File: src/rtl/alu_pkg.sv
// Shared definitions for the iterative subtractor feeding the equality stage:
// FSM state encoding, datapath width and default digit width.
package alu_pkg;

  typedef enum logic [1:0] {
    IDLE = 2'd0,
    RUN  = 2'd1,
    DONE = 2'd2
  } state_t;

  localparam int ALU_WIDTH       = 32;
  localparam int DEFAULT_DIGIT_W = 4;

endpackage

File: src/rtl/sub_digit.sv
// One digit of A + ~B + cin; the caller supplies B already inverted.
// Purely combinational.
module sub_digit
  import alu_pkg::*;
#(
  parameter int DIGIT_W = DEFAULT_DIGIT_W
) (
  input  logic [DIGIT_W-1:0] a,
  input  logic [DIGIT_W-1:0] b_n,
  input  logic               cin,
  output logic [DIGIT_W-1:0] d,
  output logic               cout
);

  assign {cout, d} = {1'b0, a} + {1'b0, b_n} + {{DIGIT_W{1'b0}}, cin};

endmodule

File: src/rtl/iter_subtract.sv
// Multi-cycle A-B subtractor, one DIGIT_W-bit digit per cycle, LSB digit first.
// Define ITER_SUBTRACT_FLAGS_EN to enable the signed less-than / overflow flags.
module iter_subtract
  import alu_pkg::*;
#(
  parameter int WIDTH   = ALU_WIDTH,
  parameter int DIGIT_W = DEFAULT_DIGIT_W
) (
  input  logic             clock,
  input  logic             reset_n,
  input  logic             in_valid,
  output logic             in_ready,
  input  logic [WIDTH-1:0] in_a,
  input  logic [WIDTH-1:0] in_b,
  output logic             out_valid,
  input  logic             out_ready,
  output logic [WIDTH-1:0] out_diff,
  output logic             out_lessthan,
  output logic             out_overflow
);

  localparam int N     = WIDTH / DIGIT_W;
  localparam int CNT_W = (N > 1) ? $clog2(N) : 1;

  generate
    if ((WIDTH % DIGIT_W) != 0) begin : g_bad_digit_w
      $error("iter_subtract: WIDTH must be a multiple of DIGIT_W");
    end
  endgenerate

  state_t             state_reg, state_next;
  logic [CNT_W-1:0]   cnt_reg;
  logic               carry_reg;
  logic [WIDTH-1:0]   a_reg, nb_reg, diff_reg;
  logic [DIGIT_W-1:0] digit;
  logic               digit_cout;
  logic [WIDTH-1:0]   diff_shift;
  logic               last_digit;

  // Operand regs shift right each RUN cycle, so the active digit is always bits [DIGIT_W-1:0].
  sub_digit #(.DIGIT_W(DIGIT_W)) u_sub_digit (
    .a    (a_reg[DIGIT_W-1:0]),
    .b_n  (nb_reg[DIGIT_W-1:0]),
    .cin  (carry_reg),
    .d    (digit),
    .cout (digit_cout)
  );

  assign diff_shift = {digit, diff_reg[WIDTH-1:DIGIT_W]};
  assign last_digit = (cnt_reg == CNT_W'(N - 1));

  always_comb begin
    state_next = state_reg;
    case (state_reg)
      IDLE:    if (in_valid) state_next = RUN;
      RUN:     if (last_digit) state_next = DONE;
      DONE:    if (out_ready) state_next = IDLE;
      default: state_next = IDLE;
    endcase
  end

  always_ff @(posedge clock or negedge reset_n) begin
    if (!reset_n) begin
      state_reg <= IDLE;
      cnt_reg   <= '0;
      carry_reg <= 1'b0;
      a_reg     <= '0;
      nb_reg    <= '0;
      diff_reg  <= '0;
    end else begin
      state_reg <= state_next;
      case (state_reg)
        IDLE: begin
          if (in_valid) begin
            a_reg     <= in_a;
            nb_reg    <= ~in_b;
            carry_reg <= 1'b1;
            cnt_reg   <= '0;
          end
        end
        RUN: begin
          a_reg     <= a_reg >> DIGIT_W;
          nb_reg    <= nb_reg >> DIGIT_W;
          diff_reg  <= diff_shift;
          carry_reg <= digit_cout;
          cnt_reg   <= cnt_reg + CNT_W'(1);
        end
        default: ;
      endcase
    end
  end

  assign in_ready  = (state_reg == IDLE);
  assign out_valid = (state_reg == DONE);
  assign out_diff  = diff_reg;

`ifdef ITER_SUBTRACT_FLAGS_EN
  logic a_sign_reg, b_sign_reg, lt_reg, ovf_reg;
  logic ovf_calc;

  // Signed overflow: operands differ in sign and the result's sign differs from A.
  assign ovf_calc = (a_sign_reg != b_sign_reg) && (diff_shift[WIDTH-1] != a_sign_reg);

  always_ff @(posedge clock or negedge reset_n) begin
    if (!reset_n) begin
      a_sign_reg <= 1'b0;
      b_sign_reg <= 1'b0;
      lt_reg     <= 1'b0;
      ovf_reg    <= 1'b0;
    end else if (state_reg == IDLE && in_valid) begin
      a_sign_reg <= in_a[WIDTH-1];
      b_sign_reg <= in_b[WIDTH-1];
    end else if (state_reg == RUN && last_digit) begin
      ovf_reg <= ovf_calc;
      lt_reg  <= diff_shift[WIDTH-1] ^ ovf_calc;
    end
  end

  assign out_lessthan = lt_reg;
  assign out_overflow = ovf_reg;
`else
  assign out_lessthan = 1'b0;
  assign out_overflow = 1'b0;
`endif

endmodule
File: config.mk
export PLATFORM = ihp-sg13g2
export DESIGN_NAME = iter_subtract
export DESIGN_NICKNAME = d
export VERILOG_FILES = /design/src/rtl/alu_pkg.sv /design/src/rtl/sub_digit.sv /design/src/rtl/iter_subtract.sv
export SDC_FILE = /design/constraint.sdc
export NUM_CORES = 1
export LEC_CHECK = 0
export ABC_AREA = 1
export BUFFER_PORTS_ARGS = -buffer_cell sg13g2_buf_2
export CORE_MARGIN = 20
export CORE_UTILIZATION = 30
export DETAILED_ROUTE_END_ITERATION = 10
export GPL_TIMING_DRIVEN = 0
export HOLD_SLACK_MARGIN = 0.05
export PLACE_DENSITY = 0.59
export SYNTH_ARGS = -nofsm -noshare
export SYNTH_HDL_FRONTEND = slang
export SYNTH_SLANG_ARGS = --single-unit
File: constraint.sdc
create_clock -name clock -period 1.1 [get_ports clock]
set_clock_uncertainty 0.15 [all_clocks]
set_input_delay 0.165 -clock clock [delete_from_list [all_inputs] [get_ports clock]]
set_output_delay 0.165 -clock clock [all_outputs]
set_load 0.005 [all_outputs]
==> impl_metrics.yaml, run 1 <==
final_layout:
  final_nets: 814
  multi_input_area_um2: 3310
  nFillCells: 1653
  area_growth_pct: 52.2
  final_cell_mix: "buf_2, dfrbpq_1, nor2_1, dlygate4sd3_1"
  drive_gt1_frac: 0.379
  seq_area_um2: 5000
  final_cells: 754
  num_antenna_cells: 0
  layout_commonest_cell: "buf_2"
place:
  port_buffers: 101
  place_inst: 634
  dpl_worst_slack_ns: -0.834
  gp_congestion: 0.513
  dp_hpwl_um: 16200
route:
  drt_iter0_markers: 202
  antenna_left: 0
  wl_per_cell_um: 29.6
  num_vias: 4246
  wl_um: 22300
  viasPerCell: 5.63
  drc_errors: 0
  drt-pass1-iter-count: 4
synth:
  ys_types: 26
  synth_area_um2: 9130
  synth-seq-cells: 102
  syn_inst: 484
  avgSynthCellArea_um2: 18.9
  yosys_warnings: 1
  yosysSeqAreaShare: 0.547
cts:
  worstSkewPairLatency_ns: 0.30
  clk_pin_slew_ns: 0.03
  tritoncts: "built"
  htree_num_levels: 4
  cts.path.max_buffers: 2
  cts_root_buffer: "buf_8"
  clock-sinks: 102
  numCtsBuffers: 17
setup_path:
  start_kind: "flip-flop"
  worstPathRequired_ns: 1.13
  arrival_ns: 1.26
  r2r_end: "nb_reg[7]"
  critical_path_class: "flip-flop to flip-flop"
  ff2ff_setup_slack_ns: -0.14
  cp_max_fo: 8
  crit_path_end_kind: "flip-flop"
  r2r-start: "state_reg[0]"
  r2r_cells: 9
sta:
  drv_fanout: 1
  hold_violations: 0
  slew_viol_final: 0
  whs_ns: 0.142
  worst_pin_slew_ns: 0.246
  post-route-period-util: 1.12
  rsz0062_at_grt: "true"
  setup_ws_ns: -0.137
  min_period_ns: 1.24
  setup_viol: 89
  max_freq_ghz: 0.809
  fin_tns_setup_ns: -6.60
  slew_headroom: 0.902
pwr:
  clkPwrFrac: 0.159
  p_seq_frac: 0.395
  netSwitchingPower_mw: 5.68
  swShare: 0.270
  peakVddDrop_v: 0.0130
  p_int_mw: 15.4
  p_per_area_nw_per_um2: 1510
  p_comb_frac: 0.446
  p_leak_nw: 1140
die:
  die_w_um: 214
  coreArea_um2: 29600
  nWellTaps: 0
  floorplan.initialDensity: 0.308
  dieArea_um2: 46000
  ioPinCount: 104
  std_cell_rows: 45
  die_h_um: 214
global_route:
  gr-total-overflow: 0
  antenna_found_initial: 0
  track_usage: 0.0648
  grt_max_degree: 17
  grt_pass1_wl_um: 32900
  grt_pass1_vias: 4589
flow_run:
  cap_violations: 0
worst_hold_path:
  hold_depth: 4
  min_from: "in_valid"
  hold_end: "a_reg[3]"
  hp-class: "input pin to flip-flop"
outcome:
  status: "finished, violations left"
  violations: "fanout limit, setup timing"
==> cell families (layout without fill, tap and decap cells) <==
logic type	count (synthesis)	in the layout	synth area share
compound gates	129	129	0.153
xor+xnor	6	6	0.00954
buf+inv	60	329	0.106
flops	102	102	0.547
mux	20	20	0.0397
other cells	1	2	0.000795
simple gates	166	166	0.144
==> critical path, cell delays in order, from the launching register on <==
cell and delay, ns:
dfrbpq_2 0.20, o21ai_1 0.14, buf_4 0.15, buf_16 0.08, inv_16 0.03, buf_16 0.07, buf_16 0.08, buf_16 0.07
buf_16 0.08, a21oi_2 0.07
==> routing by layer <==
| layer | GRT usage | up-vias | wire (um) |
|---|---|---|---|
| Metal1 | - | 2220 | - |
| Metal2 | 0.166 | 1957 | 12500 |
| Metal3 | 0.0979 | 69 | 9410 |
| Metal4 | 0.00252 | 0 | 453 |
| Metal5 | 0 | - | 0 |
==> power groups by stage <==
stage	registers, mW	logic (mW)	clock network [mW]
after detailed placement	8.29	6.35	0
after CTS	8.28	8.46	3.40
after floorplan	8.11	4.42	0
after global placement	8.25	5.90	0
final	8.32	9.38	3.34
after global routing	8.45	10.0	3.52
==> metrics by stage <==
step	util	total power, mW	instance area (um2)
global route	0.469	22.0	13900
CTS	0.452	20.1	13400
floorplan	-	12.5	9140
detailed placement	0.351	14.6	10400
finish	0.469	21.0	13900
global placement	0.339	14.1	10100
==> repair_timing <==
item / 4_1_cts / 5_1_grt
hold endpoints to repair: 66 / 0
pin swaps: 12 / 16
resized for setup: 121 / 50
setup buffers: 21 / 7
hold buffers: 67 / 0
setup endpoints to repair: 109 / 96
==> worst max path at each step <==
stage	startpoint	endpoint	slack, ns	depth (start not counted)
global route	state_reg[0]	nb_reg[6]	-0.18	9
CTS	state_reg[0]	nb_reg[25]	-0.06	9
detailed placement	in_valid	nb_reg[23]	-0.83	10
global placement	reset_n	nb_reg[17]	-0.76	1
floorplan	state_reg[0]	out_diff[13]	0.09	6
finish	state_reg[0]	nb_reg[7]	-0.14	9
==> synthesized netlist by cell type <==
cell type	number	area share
nand2_2	3	0.0036
a22oi_1	1	0.0012
nor2_2	3	0.0036
nor3_2	1	0.0018
buf_8	10	0.026
o21ai_1	42	0.042
buf_2	4	0.0040
buf_16	9	0.045
buf_1	2	0.0016
tielo	1	0.00079
mux2_1	20	0.040
a21oi_1	44	0.044
nand3_1	17	0.017
xor2_1	3	0.0048
inv_1	24	0.014
a21oi_2	40	0.064
inv_8	1	0.0020
dfrbpq_1	102	0.55
inv_2	3	0.0024
nand2b_1	26	0.026
a221oi_1	1	0.0016
xnor2_1	3	0.0048
a21o_1	1	0.0014
nor2_1	82	0.065
nand2_1	34	0.027
buf_4	7	0.011
==> cell type report <==
cell class / count / share of cell area
Inverter: 28 / 0.0141
Clock buffer: 17 / 0.0539
Sequential cell: 102 / 0.360
Clock inverter: 10 / 0.00392
Tie cell: 2 / 0.00104
Buffer: 31 / 0.0688
Multi-Input combinational cell: 321 / 0.238
Timing Repair Buffer: 243 / 0.260
Note: power is estimated with default switching activity, not from simulation.
==> inputs of run 2 (changes only) <==
==> constraint.sdc (replaced) <==
create_clock -name clock -period 1.1 [get_ports clock]
set_clock_uncertainty 0.15 [all_clocks]
set_input_delay 0.11 -clock clock [delete_from_list [all_inputs] [get_ports clock]]
set_output_delay 0.11 -clock clock [all_outputs]
set_load 0.005 [all_outputs]
==> run 2 against run 1 <==
Net effect: the run still ends with fanout limit, setup timing unresolved; sequential power about the same; clock power about the same; routed wire length decreased by 1.9%; combinational power decreased by 5.5%; largest cell class unchanged; first-iteration DRC count decreased by 13%; global-route usage decreased by 0.081 points; via count decreased by 0.78%; maximum frequency increased by 8.3%; critical path depth unchanged; final cell count decreased by 0.80%; critical path type unchanged; non-clock buffer count decreased by 6; largest power group unchanged; sequential cell count unchanged.
==> impl_metrics.yaml, run 2 (same netlist as run 1, synthesis figures left out) <==
outcome:
  status: "finished, violations left"
  violations: "fanout limit, setup timing"
die:
  floorplan.initialDensity: 0.308
  ioPinCount: 104
  coreArea_um2: 29600
  dieArea_um2: 46000
  std_cell_rows: 45
  die_w_um: 214
  die_h_um: 214
  nWellTaps: 0
final_layout:
  num_antenna_cells: 0
  drive_gt1_frac: 0.372
  nFillCells: 1698
  final_cell_area_um2: 13600
  layout_commonest_cell: "buf_2"
  multi_input_area_um2: 3310
  seq_area_um2: 5000
  area_growth_pct: 49.3
  final_cell_mix: "buf_2, dfrbpq_1, nor2_1, dlygate4sd3_1, a21oi_2"
  final_nets: 808
cts:
  clock-sinks: 102
  cts.path.max_buffers: 2
  numCtsBuffers: 17
  worstSkewPairLatency_ns: 0.30
  cts_hold_buffers: 66
  cts_root_buffer: "buf_8"
  clk_pin_slew_ns: 0.03
  htree_num_levels: 4
  tritoncts: "built"
setup_path:
  critical_path_class: "flip-flop to flip-flop"
  arrival_ns: 1.17
  cp_max_fo: 8
  worstPathRequired_ns: 1.13
  start_kind: "flip-flop"
  crit_path_end_kind: "flip-flop"
place:
  dp_hpwl_um: 16200
  dpl_cell_area_um2: 10400
  port_buffers: 101
  gp_congestion: 0.513
  dpl_worst_slack_ns: -0.779
sta:
  worst_pin_slew_ns: 0.248
  drv_fanout: 1
  setup_ws_ns: -0.0419
  slew_viol_final: 0
  whs_ns: 0.0348
  rsz0062_at_grt: "true"
  max_freq_ghz: 0.876
  fin_tns_setup_ns: -1.18
  hold_violations: 0
  slew_headroom: 0.901
  setup_viol: 53
  post-route-period-util: 1.04
  min_period_ns: 1.14
route:
  drc_errors: 0
  num_vias: 4213
  viasPerCell: 5.63
  drt_iter0_markers: 176
  route.metal4.wl_um: 525
  wl_metal2_um: 12200
  drt-pass1-iter-count: 4
  wl_per_cell_um: 29.3
  antenna_left: 0
  wl_um: 21900
  wl_metal3_um: 9220
flow_run:
  cap_violations: 0
global_route:
  antenna_found_initial: 0
  track_usage: 0.0639
  grt_pass1_vias: 4539
  grt_pass1_wl_um: 32500
  gr-total-overflow: 0
  grt_max_degree: 17
pwr:
  peakVddDrop_v: 0.0132
  p_per_area_nw_per_um2: 1500
  power_mw: 20.5
  p_leak_nw: 1140
worst_hold_path:
  hp-class: "input pin to flip-flop"
run 2: metrics by stage:
| stage | util | instances |
|---|---|---|
| 2_1_floorplan | - | 485 |
| 3_3_place_gp | 0.339 | 586 |
| 3_5_place_dp | 0.351 | 634 |
| 4_1_cts | 0.446 | 740 |
| 5_1_grt | 0.460 | 748 |
| 6_report | 0.460 | 748 |
run 2: worst max-delay path: stages, from the launching register on:
cell and delay (ns):
dfrbpq_2 0.19, o21ai_1 0.09, buf_4 0.12, buf_16 0.08, inv_16 0.03, buf_16 0.07
buf_16 0.08, buf_16 0.07, buf_16 0.08, a21oi_2 0.07
run 2: layout make-up:
type                       count  area share
inverter                      28      0.0141
clock inverter                10     0.00399
timing repair buffer         236       0.251
buffer                        32      0.0651
multi-input combinational    321       0.243
clock buffer                  17      0.0549
sequential                   102       0.367
tie                            2     0.00106
run 2: power breakdown:
group | switching [mW] | internal, mW | total (mW)
Clock | 1.13 | 2.21 | 3.34
Combinational | 3.70 | 5.16 | 8.86
Sequential | 0.714 | 7.60 | 8.31
Total | 5.55 | 15.0 | 20.5
run 2: per-layer routing:
layer   global-route usage  share of wire
Metal3              0.0983           0.42
Metal4            0.000970          0.024
Metal5                   0              0
Metal2               0.164           0.56
run 2: repair_timing:
| action | CTS | global route |
|---|---|---|
| setup endpoints to repair | 108 | 105 |
| gates cloned | 0 | 0 |
| setup buffers | 13 | 8 |
| pin swaps | 8 | 18 |
| endpoints found under the hold margin | 67 | 1 |
| resized for setup | 116 | 39 |
run 2: final timing paths:
path	slack [ns]	to	cells after the start	from
worst max-delay path	-0.04	nb_reg[7]	9	state_reg[0]
worst min-delay path	0.03	a_reg[3]	4	in_valid
worst max register to register	-0.04	nb_reg[7]	9	state_reg[0]
worst min register to register	0.14	cnt_reg[1]	2	cnt_reg[1]
max in group asynchronous	0.15	a_reg[15]	5	reset_n
min in group asynchronous	0.18	nb_reg[4]	3	reset_n
==> inputs of run 3 (changes only) <==
Settings changed: CELL_PAD_IN_SITES_DETAIL_PLACEMENT set to 1, CELL_PAD_IN_SITES_GLOBAL_PLACEMENT set to 1, PLACE_DENSITY 0.59 to 0.68.
==> run 3 against run 2 <==
Net effect: the flow still finishes with violations (fanout limit, setup timing); register-to-register slack worse by 0.06 ns; utilization is 2.3 points higher; critical path depth is 1 higher; largest cell class unchanged; largest power group unchanged; highest routed layer is now Metal5.
==> impl_metrics.yaml, run 3 (same netlist as run 1, synthesis figures left out) <==
outcome:
  status: "finished, violations left"
  violations: "fanout limit, setup timing"
sta:
  setup_ws_ns: -0.105
  drv_fanout: 1
  min_period_ns: 1.21
  hold_violations: 0
  post-route-period-util: 1.10
  fin_tns_setup_ns: -3.22
  rsz0062_at_grt: "true"
  worst_pin_slew_ns: 0.252
  setup_viol: 74
  slew_viol_final: 0
  max_freq_ghz: 0.830
  slew_headroom: 0.899
route:
  drt-pass1-iter-count: 4
  drt_iter0_markers: 225
  num_vias: 4479
  antenna_left: 0
  viasPerCell: 5.82
  drc_errors: 0
  wl_um: 25100
  wl_per_cell_um: 32.7
final_layout:
  final_nets: 829
  final_cell_area_um2: 14300
  final_cells: 769
  num_antenna_cells: 0
  final_cell_mix: "buf_2, dfrbpq_1, dlygate4sd3_1, a21oi_2, nor2_1"
  layout_commonest_cell: "buf_2"
  nFillCells: 1846
  area_growth_pct: 56.8
  drive_gt1_frac: 0.415
setup_path:
  crit_path_end_kind: "flip-flop"
  critical_path_class: "flip-flop to flip-flop"
  r2r-start: "state_reg[1]"
  max_stage_delay_ns: 0.20
  cp_max_fo: 8
  crit_family: "buffers and inverters"
  cp_num_buf_inv: 8
  r2r_end: "nb_reg[23]"
  cpMostUsedCell: "buf_16"
  arrival_ns: 1.25
  path_cells: "inv_2 > o21ai_1 > buf_4 > inv_16 > buf_16 > buf_16 > buf_16 > buf_16 > buf_8 > a21oi_2"
  ff2ff_setup_slack_ns: -0.11
  worstPathRequired_ns: 1.15
  start_kind: "flip-flop"
  cp_slowest_cell: "dfrbpq_2"
  r2r_cells: 10
die:
  std_cell_rows: 45
  nWellTaps: 0
  dieArea_um2: 46000
  ioPinCount: 104
  die_h_um: 214
  coreArea_um2: 29600
  floorplan.initialDensity: 0.308
  die_w_um: 214
pwr:
  netSwitchingPower_mw: 6.12
  p_per_area_nw_per_um2: 1530
  p_comb_frac: 0.465
  p_leak_nw: 1050
  clkPwrFrac: 0.153
  peakVddDrop_v: 0.0136
  p_seq_frac: 0.382
  swShare: 0.279
  p_int_mw: 15.8
place:
  gp_congestion: 0.507
  dpl_cell_area_um2: 10400
  place_inst: 634
  dp_hpwl_um: 17000
  port_buffers: 101
cts:
  worstSkewPairLatency_ns: 0.32
  tritoncts: "built"
  htree_num_levels: 4
  clk_pin_slew_ns: 0.03
  cts.path.max_buffers: 2
  clock-sinks: 102
  cts_root_buffer: "buf_8"
  numCtsBuffers: 17
flow_run:
  cap_violations: 0
global_route:
  antenna_found_initial: 0
  grt_max_degree: 17
  track_usage: 0.0686
  grt_pass1_wl_um: 34900
  grt_pass1_vias: 4757
  gr-total-overflow: 0
worst_hold_path:
  hp-class: "input pin to asynchronous set/reset pin"
-- run 3: power by group through the flow --
stage,Clock (mW),Combinational [mW],Sequential (mW)
floorplan,0,4.42,8.11
global placement,0,5.93,8.25
detailed placement,0,6.45,8.30
CTS,3.41,8.18,8.29
global route,3.55,10.9,8.52
finish,3.35,10.2,8.38
-- run 3: through the flow --
step                      hold slack [ns]  setup slack, ns  utilization  power [mW]
after detailed placement            0.106           -0.774        0.351        14.7
after CTS                          0.0586          -0.0537        0.444        19.9
final                               0.131           -0.105        0.483        21.9
after global placement              0.103           -0.728        0.339        14.2
after floorplan                    0.0409           0.0930            -        12.5
after global routing               0.0986           -0.179        0.483        23.0
-- run 3: layout make-up --
class                           instances  area (um2)  area share
Buffer                                 31         978      0.0683
Clock buffer                           17         749      0.0523
Clock inverter                         10        54.4     0.00380
Inverter                               28         192      0.0134
Multi-Input combinational cell        321        3420       0.239
Sequential cell                       102        5000       0.349
Tie cell                                2        14.5     0.00101
Timing Repair Buffer                  258        3910       0.273
-- run 3: tightest hold or removal path: stages --
cell and delay (ns):
buf_2 0.09, buf_1 0.12, buf_1 0.15
-- run 3: routing by layer --
layer,track usage,routed length (um),vias to the layer above
Metal3,0.105,10200,92
Metal2,0.175,14000,2135
Metal4,0.00242,967,8
Metal5,0,14,-
Metal1,-,-,2244
-- run 3: how the worst max path moves through the flow --
| stage | end | slack, ns | cells past startpoint | from |
|---|---|---|---|---|
| after global placement | out_diff[22] | -0.73 | 1 | reset_n |
| after global routing | a_reg[10] | -0.18 | 8 | state_reg[1] |
| after CTS | a_reg[10] | -0.05 | 9 | state_reg[0] |
| after detailed placement | a_reg[1] | -0.77 | 10 | state_reg[1] |
| final | nb_reg[23] | -0.11 | 10 | state_reg[1] |
| after floorplan | out_diff[13] | 0.09 | 6 | state_reg[0] |
-- run 3: what timing repair did --
item / in CTS / in global routing
hold buffers: 67 / 2
gates resized for setup: 111 / 109
endpoints found under the setup margin: 98 / 95
pin swaps: 13 / 44
setup buffers: 8 / 33
hold endpoints to repair: 69 / 5
